File: src/rtl/xvga_pkg.sv
// xvga_pkg: shared timing constants and pixel type for the XVGA raster generator.
// Default timing is 1024x768 @ 60 Hz with a 65 MHz pixel clock.
// The optional test-pattern source is enabled by defining XVGA_TEST_PATTERN_EN.
package xvga_pkg;

   // Default horizontal timing, in pixels
   localparam int unsigned DEF_H_ACTIVE = 1024;
   localparam int unsigned DEF_H_FP     = 24;
   localparam int unsigned DEF_H_SYNC   = 136;
   localparam int unsigned DEF_H_BP     = 160;

   // Default vertical timing, in lines
   localparam int unsigned DEF_V_ACTIVE = 768;
   localparam int unsigned DEF_V_FP     = 3;
   localparam int unsigned DEF_V_SYNC   = 6;
   localparam int unsigned DEF_V_BP     = 29;

   // Derived totals and sync windows for the default timing
   localparam int unsigned H_TOTAL     = DEF_H_ACTIVE + DEF_H_FP + DEF_H_SYNC + DEF_H_BP;
   localparam int unsigned V_TOTAL     = DEF_V_ACTIVE + DEF_V_FP + DEF_V_SYNC + DEF_V_BP;
   localparam int unsigned HSYNC_START = DEF_H_ACTIVE + DEF_H_FP;
   localparam int unsigned HSYNC_END   = HSYNC_START + DEF_H_SYNC - 1;
   localparam int unsigned VSYNC_START = DEF_V_ACTIVE + DEF_V_FP;
   localparam int unsigned VSYNC_END   = VSYNC_START + DEF_V_SYNC - 1;

   // 24-bit RGB pixel: r=23:16, g=15:8, b=7:0
   typedef logic [23:0] pixel_t;

   // Inclusive unsigned window test used by the sync decodes
   function automatic logic in_window(input logic [31:0] x,
                                      input logic [31:0] lo,
                                      input logic [31:0] hi);
      return (x >= lo) && (x <= hi);
   endfunction

endpackage

File: src/rtl/xvga_timing_test_pattern.sv
// xvga_test_pattern: registered colour-bar test pattern for display bring-up.
// Driven from the next-state counters and blank of xvga_timing so the pixel
// lines up with hcount/vcount/blank with zero latency. Only instantiated when
// XVGA_TEST_PATTERN_EN is defined.
module xvga_test_pattern
   import xvga_pkg::*;
#(
   parameter int unsigned H_ACTIVE = DEF_H_ACTIVE,
   parameter int unsigned V_ACTIVE = DEF_V_ACTIVE
) (
   input  logic        vclock,
   input  logic        reset_n,
   input  logic [10:0] hcount_nxt,
   input  logic [9:0]  vcount_nxt,
   input  logic        blank_nxt,
   output pixel_t      pixel
);

   localparam logic [10:0] H_EDGE = 11'(H_ACTIVE - 1);
   localparam logic [9:0]  V_EDGE = 10'(V_ACTIVE - 1);

   pixel_t     pixel_d;
   pixel_t     pixel_q;
   logic [2:0] bar;
   logic       border;

   // Pick black in blanking, white on the visible border, else one of eight bars
   always_comb begin
      pixel_d = '0;
      bar     = hcount_nxt[9:7];
      border  = (hcount_nxt == 11'd0) || (hcount_nxt == H_EDGE) ||
                (vcount_nxt == 10'd0) || (vcount_nxt == V_EDGE);
      if (blank_nxt) begin
         pixel_d = '0;
      end else if (border) begin
         pixel_d = 24'hFF_FFFF;
      end else begin
         pixel_d = {{8{bar[2]}}, {8{bar[1]}}, {8{bar[0]}}};
      end
   end

   // Pixel register, cleared asynchronously with the rest of the timing state
   always_ff @(posedge vclock or negedge reset_n) begin
      if (!reset_n) begin
         pixel_q <= '0;
      end else begin
         pixel_q <= pixel_d;
      end
   end

   assign pixel = pixel_q;

endmodule

File: src/rtl/xvga_timing.sv
// xvga_timing: raster timing generator (hcount/vcount/hsync/vsync/blank,
// frame_start, frame_count). All outputs are registered from next-state values
// so every output refers to the same pixel in the same cycle.
// Optional feature macro: XVGA_TEST_PATTERN_EN adds the pattern_pixel output.
module xvga_timing
   import xvga_pkg::*;
#(
   parameter int unsigned H_ACTIVE = DEF_H_ACTIVE,
   parameter int unsigned H_FP     = DEF_H_FP,
   parameter int unsigned H_SYNC   = DEF_H_SYNC,
   parameter int unsigned H_BP     = DEF_H_BP,
   parameter int unsigned V_ACTIVE = DEF_V_ACTIVE,
   parameter int unsigned V_FP     = DEF_V_FP,
   parameter int unsigned V_SYNC   = DEF_V_SYNC,
   parameter int unsigned V_BP     = DEF_V_BP
) (
   input  logic        vclock,
   input  logic        reset_n,
   output logic [10:0] hcount,
   output logic [9:0]  vcount,
   output logic        hsync,
   output logic        vsync,
   output logic        blank,
   output logic        frame_start,
   output logic [7:0]  frame_count
`ifdef XVGA_TEST_PATTERN_EN
   ,
   output pixel_t      pattern_pixel
`endif
);

   localparam int unsigned H_TOT    = H_ACTIVE + H_FP + H_SYNC + H_BP;
   localparam int unsigned V_TOT    = V_ACTIVE + V_FP + V_SYNC + V_BP;
   localparam int unsigned HS_START = H_ACTIVE + H_FP;
   localparam int unsigned HS_END   = HS_START + H_SYNC - 1;
   localparam int unsigned VS_START = V_ACTIVE + V_FP;
   localparam int unsigned VS_END   = VS_START + V_SYNC - 1;

   // Counter widths are fixed by the port list; reject timings that do not fit
   if ((H_TOT > 2048) || (V_TOT > 1024) || (H_ACTIVE == 0) || (V_ACTIVE == 0) ||
       (H_SYNC == 0) || (V_SYNC == 0)) begin : g_bad_timing
      $error("xvga_timing: timing parameters do not fit the 11-bit/10-bit counters");
   end

   localparam logic [10:0] H_LAST = 11'(H_TOT - 1);
   localparam logic [9:0]  V_LAST = 10'(V_TOT - 1);
   localparam logic [10:0] H_VIS  = 11'(H_ACTIVE);
   localparam logic [9:0]  V_VIS  = 10'(V_ACTIVE);

   logic [10:0] hcount_d, hcount_q;
   logic [9:0]  vcount_d, vcount_q;
   logic        hsync_d, hsync_q;
   logic        vsync_d, vsync_q;
   logic        blank_d, blank_q;
   logic        frame_start_d, frame_start_q;
   logic [7:0]  frame_count_d, frame_count_q;
   logic        h_wrap;
   logic        frame_wrap;

   // Next-state counters and the decodes derived from them
   always_comb begin
      h_wrap     = (hcount_q == H_LAST);
      frame_wrap = h_wrap && (vcount_q == V_LAST);

      hcount_d = h_wrap ? 11'd0 : hcount_q + 11'd1;

      vcount_d = vcount_q;
      if (frame_wrap) begin
         vcount_d = 10'd0;
      end else if (h_wrap) begin
         vcount_d = vcount_q + 10'd1;
      end

      hsync_d = ~in_window(32'(hcount_d), 32'(HS_START), 32'(HS_END));
      vsync_d = ~in_window(32'(vcount_d), 32'(VS_START), 32'(VS_END));
      blank_d = (hcount_d >= H_VIS) || (vcount_d >= V_VIS);

      // (0,0) is only reached again through a frame wrap, so the reset-time
      // (0,0) of the first frame never raises frame_start.
      frame_start_d = frame_wrap;
      frame_count_d = frame_wrap ? frame_count_q + 8'd1 : frame_count_q;
   end

   // Timing state registers; reset returns the raster to pixel (0,0) at once
   always_ff @(posedge vclock or negedge reset_n) begin
      if (!reset_n) begin
         hcount_q      <= 11'd0;
         vcount_q      <= 10'd0;
         hsync_q       <= 1'b1;
         vsync_q       <= 1'b1;
         blank_q       <= 1'b0;
         frame_start_q <= 1'b0;
         frame_count_q <= 8'd0;
      end else begin
         hcount_q      <= hcount_d;
         vcount_q      <= vcount_d;
         hsync_q       <= hsync_d;
         vsync_q       <= vsync_d;
         blank_q       <= blank_d;
         frame_start_q <= frame_start_d;
         frame_count_q <= frame_count_d;
      end
   end

   assign hcount      = hcount_q;
   assign vcount      = vcount_q;
   assign hsync       = hsync_q;
   assign vsync       = vsync_q;
   assign blank       = blank_q;
   assign frame_start = frame_start_q;
   assign frame_count = frame_count_q;

`ifdef XVGA_TEST_PATTERN_EN
   xvga_test_pattern #(
      .H_ACTIVE (H_ACTIVE),
      .V_ACTIVE (V_ACTIVE)
   ) u_pattern (
      .vclock     (vclock),
      .reset_n    (reset_n),
      .hcount_nxt (hcount_d),
      .vcount_nxt (vcount_d),
      .blank_nxt  (blank_d),
      .pixel      (pattern_pixel)
   );
`endif

endmodule

File: config.mk
export PLATFORM = ihp-sg13g2
export DESIGN_NAME = xvga_timing
export DESIGN_NICKNAME = d
export VERILOG_FILES = /design/src/rtl/xvga_pkg.sv /design/src/rtl/xvga_timing_test_pattern.sv /design/src/rtl/xvga_timing.sv
export SDC_FILE = /design/constraint.sdc
export NUM_CORES = 1
export LEC_CHECK = 0
export BUFFER_PORTS_ARGS = -buffer_cell sg13g2_buf_2
export CELL_PAD_IN_SITES_DETAIL_PLACEMENT = 1
export CELL_PAD_IN_SITES_GLOBAL_PLACEMENT = 1
export CORE_UTILIZATION = 45
export DETAILED_ROUTE_END_ITERATION = 6
export HOLD_SLACK_MARGIN = 0.08
export PLACE_DENSITY_LB_ADDON = 0.08
export SLEW_MARGIN = 40
export SYNTH_ARGS = -nofsm -noshare
export SYNTH_HDL_FRONTEND = slang
export SYNTH_SLANG_ARGS = --single-unit
export TNS_END_PERCENT = 50
File: constraint.sdc
create_clock -name vclock -period 2.1 [get_ports vclock]
set_clock_uncertainty 0.1 [all_clocks]
set_input_delay 0.315 -clock vclock [delete_from_list [all_inputs] [get_ports vclock]]
set_output_delay 0.315 -clock vclock [all_outputs]
set_load 0.01 [all_outputs]
==> key figures, run 1 <==
Routing
  • Final ANT Viol Nets: 0
  • # DRC: 0
  • Detailed Route WL: 5393 um
  • WL per Instance: 26.18 um
  • Drt pass-1 iters: 4
  • DR iter-0 viols: 76
  • Routed vias/inst: 6.044
  • Vias: 1,245

STA
  • Max-slew violation count: 0
  • Final worst slack: 0.3643 ns
  • Final Cycle Share: 82.65%
  • Slew @ Worst Pin: 0.4201 ns
  • Period minus WS final: 1.736 ns
  • Rel. slew slack: 83.24%
  • Endpoints failing hold: 0
  • Unrepaired setup endpoints after global routing: false
  • Fmax: 0.5762 GHz
  • Pins over their fanout limit: 0
  • Final setup viols: 0
  • Setup_tns: 0 ns

Power and ir drop
  • Design Power: 1.172 mW
  • Pleak: 159.5 nW
  • Peak supply drop: 1.814 mV
  • Pwr/cell area: 350.0 nW/um2

Clock tree
  • Post-CTS sizing: 0
  • Clock tree buffer depth: 2
  • Clk Latency, worst-skew pair: 0.22 ns
  • Hold Buf Count CTS: 0
  • Clock-pin slew of the registers on the worst-case setup and hold paths: 0.04 ns
  • Setup Fix Bufs, Post-CTS: 0
  • CTS H-tree depth: 3
  • Root buffer cell: buf_4
  • Num CTS Buffers: 9
  • # clock sinks: 33
  • CTS tree: built

Setup path
  • CP startpoint kind: register
  • Worst setup EP type: register
  • Slowest stage delay, CP: 0.29 ns
  • CP Max Fanout: 7
  • Critical Path RT: 2.10 ns
  • CP max stage cell: nand4_1
  • Setup CP Type: register to register
  • Worst-path cell chain: and4_1 -> and4_1 -> buf_1 -> nand4_1 -> nor3_1 -> xor2_1
  • Critical Path Most Common Cell: and4_1
  • Worst path arrival time: 1.73 ns

Global route
  • Routing usage on Metal4: 0%
  • Initial antenna violation count: 0
  • GR Layer Usage Metal2: 16.38%
  • Metal3 Track Usage GR: 8.774%
  • GRT Util Overall: 6.059%
  • Most used routing layer: Metal2
  • Total grt overflow: 0
  • First-pass GRT wire length: 8524 um
  • Largest net degree at the start of global routing: 9
  • Number of global-route vias before repair: 1,292

Outcome
  • Status: complete, no violations

Die
  • Core area: 5988 um2
  • Die width: 114.9 um
  • Total die area: 13,210 um2
  • IO Pins: 35
  • Row count: 20
  • Initial core utilization: 48.00%
  • Die height: 114.9 um
  • Tapcells: 0

Placement
  • DP Worst Slack: 0.4050 ns
  • Placed cell area: 3181 um2
  • IO Port Bufs: 34
  • Final RePlAce weighted congestion: 0.4742
  • Final HPWL DP: 4195 um

Synth
  • Synthesized net count: 156
  • Synth warn: 1
  • Cell Area, Synth: 2874 um2
  • Synthesized instance count: 154
  • Dominant cell type by area after synthesis: dfrbpq_1
  • Syn Area/Cell: 18.66 um2
  • Most frequent cell after synthesis: dfrbpq_1
  • Largest cells by area after synthesis: dfrbpq_1 56%, xnor2_1 8.1%, xor2_1 3.5%, nand4_1 3.4%, nand2_1 3.3%
  • Seq cells post-synth: 33
  • Synth Flop Type: dfrbpq_1
  • Post-synth cell types: 28
  • Area fraction of the dominant cell type after synthesis: 56.25%
  • Register area share after synthesis: 56.25%
  • Synth cell count leaders: 33 x dfrbpq_1, 16 x xnor2_1, 13 x inv_1, 13 x nand2_1

Layout
  • Area growth syn-to-layout: 16.54%
  • Share of post-route cells with drive strength above 1: 21.84%
  • Finished Cell Area: 3349 um2
  • Number of fill cells: 401
  • Final net count: 203
  • Multi-input logic area: 1147 um2
  • Final core occ: 55.94%
  • Register area: 1617 um2
  • Antenna Cells: 0

Job
  • Maxcap violations: 0

Min path
  • Min-Delay Path Class: register to register
-- area by class of cell --
cell class	instances	share of cell area [%]
Timing Repair Buffer	39	10.35
Inverter	13	2.113
Clock inverter	7	1.138
Multi-Input combinational cell	105	34.24
Sequential cell	33	48.27
Clock buffer	9	3.900
-- kinds of logic (layout without fill, tap and decap cells) --
logic type             Yosys count  count (layout)  share of synthesized area (%)
buffers and inverters           16              68                          3.851
AO/OA/AOI/OAI                   14              14                          4.797
flip-flops                      33              33                          56.25
multiplexers                     1               1                         0.6313
AND/OR/NAND/NOR                 67              67                          22.85
XOR/XNOR                        23              23                          11.62
-- path summary, 6_finish.rpt --
| check | from | endpoint | slack (ns) | depth (start not counted) |
|---|---|---|---|---|
| worst max-delay path | hcount[0]$_DFF_PN0_ | vcount[7]$_DFF_PN0_ | 0.36 | 6 |
| worst min register to register | frame_count[7]$_DFFE_PN0P_ | frame_count[7]$_DFFE_PN0P_ | 0.20 | 1 |
| max in group asynchronous | reset_n | hcount[0]$_DFF_PN0_ | 1.22 | 3 |
| min in group asynchronous | reset_n | hsync$_DFF_PN1_ | 0.21 | 1 |
| worst max register to register | hcount[0]$_DFF_PN0_ | vcount[7]$_DFF_PN0_ | 0.36 | 6 |
| worst min-delay path | frame_count[7]$_DFFE_PN0P_ | frame_count[7]$_DFFE_PN0P_ | 0.20 | 1 |
-- placed cells by master, fill, tap and decap left out, types with 5 or more instances in the layout --
| master | count |
|---|---|
| xor2_1 | 7 |
| xnor2_1 | 16 |
| dfrbpq_1 | 33 |
| buf_2 | 35 |
| o21ai_1 | 6 |
| nand3_1 | 5 |
| nor2_1 | 9 |
| and4_1 | 6 |
| buf_4 | 9 |
| nand4_1 | 9 |
| inv_1 | 20 |
| nand2_1 | 13 |
| and2_1 | 5 |
| a21oi_1 | 5 |
-- worst max-delay path, delay by kind of cell, from the launching register on --
family	cells	cell delay, ns
buf+inv	1	0.16
simple gates	4	0.97
xor+xnor	1	0.13
flops	1	0.26
-- state kept, by name (all words and copies together), names as in the netlist --
name	cells
blank	1
frame_count	8
frame_start	1
hcount	11
hsync	1
vcount	10
vsync	1
-- metrics by stage --
step | hold slack (ns) | instances
2_1_floorplan | 0.1855 | 154
3_3_place_gp | 0.1696 | 190
5_1_grt | 0.1961 | 206
3_5_place_dp | 0.1865 | 190
4_1_cts | 0.1984 | 206
6_report | 0.1954 | 206
-- metal layers --
layer	up-vias	wire length, um
Metal5	-	0
Metal1	657	-
Metal3	19	2204
Metal2	569	3086
Metal4	0	102
-- where the power goes --
part | internal, mW | switching, mW
combinational | 0.00183 | 0.00836
clock | 0.167 | 0.155
sequential | 0.841 | 0
(Power assumes the default switching activity.)
==> run 2, diff against run 1 <==
--- a/config.mk
+++ b/config.mk
@@ -8,7 +8,7 @@
 export BUFFER_PORTS_ARGS = -buffer_cell sg13g2_buf_2
 export CELL_PAD_IN_SITES_DETAIL_PLACEMENT = 1
 export CELL_PAD_IN_SITES_GLOBAL_PLACEMENT = 1
-export CORE_UTILIZATION = 45
+export CORE_UTILIZATION = 39
 export DETAILED_ROUTE_END_ITERATION = 6
 export HOLD_SLACK_MARGIN = 0.08
 export PLACE_DENSITY_LB_ADDON = 0.08
==> constraint.sdc (replaced) <==
create_clock -name vclock -period 1.5 [get_ports vclock]
set_clock_uncertainty 0.1 [all_clocks]
set_input_delay 0.225 -clock vclock [delete_from_list [all_inputs] [get_ports vclock]]
set_output_delay 0.225 -clock vclock [all_outputs]
set_load 0.01 [all_outputs]
==> key figures, run 2 (same netlist as run 1, synthesis figures left out) <==
Routing
  • Metal3 WL: 2304 um
  • # DRC: 0
  • Final ANT Viol Nets: 0
  • Detailed Route WL: 5677 um
  • Wl on Metal2: 3290 um
  • DR iter-0 viols: 100
  • WL Metal4: 82 um
  • WL per Instance: 25.34 um
  • Drt pass-1 iters: 4
  • Vias: 1,272
  • Routed vias/inst: 5.679

STA
  • Rel. slew slack: 89.77%
  • Unrepaired setup endpoints after global routing: false
  • Fmax: 0.7137 GHz
  • Pins over their fanout limit: 0
  • Slew @ Worst Pin: 0.2565 ns
  • Final setup viols: 0
  • Period minus WS final: 1.401 ns
  • Max-slew violation count: 0
  • Setup_tns: 0 ns
  • Endpoints failing hold: 0
  • Final Cycle Share: 93.41%

Placement
  • Final HPWL DP: 4362 um
  • IO Port Bufs: 34
  • Final RePlAce weighted congestion: 0.4845
  • Inst Count DP: 206

Global route
  • GRT Util Overall: 5.728%
  • Largest net degree at the start of global routing: 9
  • First-pass GRT wire length: 9050 um
  • Total grt overflow: 0
  • Initial antenna violation count: 0
  • Number of global-route vias before repair: 1,404

Die
  • Die width: 120.8 um
  • Initial core utilization: 40.45%
  • IO Pins: 35
  • Die height: 120.8 um
  • Core area: 7105 um2
  • Row count: 22
  • Total die area: 14,600 um2
  • Tapcells: 0

Layout
  • Multi-input logic area: 1159 um2
  • Commonest non-fill, non-tap cell in the layout: buf_2
  • Antenna Cells: 0
  • Area growth syn-to-layout: 21.46%
  • Final cell count without fillers: 224
  • Share of post-route cells with drive strength above 1: 20.54%
  • Number of fill cells: 495
  • Final net count: 221
  • Largest register FFs: 11
  • Register area: 1617 um2
  • Most frequent cells in the layout: 34 x buf_2, 33 x dfrbpq_1, 23 x buf_1, 20 x inv_1, 16 x xnor2_1

Power and ir drop
  • Pwr/cell area: 472.0 nW/um2
  • Pleak: 221.0 nW
  • Peak supply drop: 3.216 mV

Setup path
  • CP startpoint kind: register
  • CP max stage cell: and4_2
  • Slowest stage delay, CP: 0.25 ns
  • Setup CP Type: register to register
  • Critical Path RT: 1.49 ns
  • Worst path arrival time: 1.39 ns
  • Worst-path cell chain: and4_1 -> and4_2 -> nand4_1 -> buf_1 -> or3_1 -> a21oi_1
  • Worst setup EP type: register
  • CP Max Fanout: 7

Clock tree
  • CTS tree: built
  • Num CTS Buffers: 9
  • Clock tree buffer depth: 2
  • Clock-pin slew of the registers on the worst-case setup and hold paths: 0.04 ns
  • # clock sinks: 33
  • Root buffer cell: buf_4
  • Clk Latency, worst-skew pair: 0.22 ns
  • CTS H-tree depth: 3

Outcome
  • Status: complete, no violations

Min path
  • Min-Delay Path Class: primary input to async pin

Job
  • Maxcap violations: 0
## run 2: per-stage QoR
stage | power [mW] | util (%) | instance area [um2] | setup slack (ns) | hold slack (ns)
6_report | 1.648 | 49.13 | 3491 | 0.09882 | 0.1547
4_1_cts | 1.658 | 48.75 | 3464 | 0.03416 | 0.1634
2_1_floorplan | 1.192 | - | 2874 | 0.09598 | 0.1855
3_3_place_gp | 1.205 | 46.37 | 3295 | 0.07588 | 0.1704
3_5_place_dp | 1.206 | 46.37 | 3295 | 0.05086 | 0.1740
5_1_grt | 1.693 | 49.13 | 3491 | 0.008741 | 0.1519
## run 2: layout make-up
type                       count  share of cell area, %
clock inverter                 7                  1.091
inverter                      13                  2.027
sequential                    33                  46.31
multi-input combinational    105                  33.21
clock buffer                   9                  3.742
timing repair buffer          57                  13.62
## run 2: worst paths after layout
kind	slack [ns]	cells after the start	startpoint	to
max	0.1	6	hcount[3]$_DFF_PN0_	vcount[9]$_DFF_PN0_
min	0.15	1	reset_n	vcount[1]$_DFF_PN0_
max reg2reg	0.1	6	hcount[3]$_DFF_PN0_	vcount[9]$_DFF_PN0_
min reg2reg	0.18	1	frame_count[7]$_DFFE_PN0P_	frame_count[7]$_DFFE_PN0P_
max in group asynchronous	0.83	2	reset_n	hcount[8]$_DFF_PN0_
min in group vclock	0.18	1	frame_count[7]$_DFFE_PN0P_	frame_count[7]$_DFFE_PN0P_
## run 2: metal layers
metal	part of all wire [%]	GRT usage, %
Metal2	58	15.41
Metal3	41	8.342
Metal4	1.4	0
Metal5	0	0
## run 2: power by group
group	internal, mW	switching (mW)
clock network	0.233	0.223
logic	0.00228	0.0120
registers	1.18	0
total	1.41	0.235
## run 2: critical path: cells and delay by family, from the launching register on
family,cells,cell delay (ns)
buffers and inverters,1,0.14
and+or+nand+nor,4,0.73
AOI/OAI and AO/OA,1,0.08
DFF,1,0.23
## run 2: timing repair
| action | 4_1_cts | 5_1_grt |
|---|---|---|
| endpoints found under the setup margin | 0 | 6 |
| setup buffers | 0 | 2 |
| gates resized for setup | 0 | 2 |
| hold buffers | 0 | 0 |
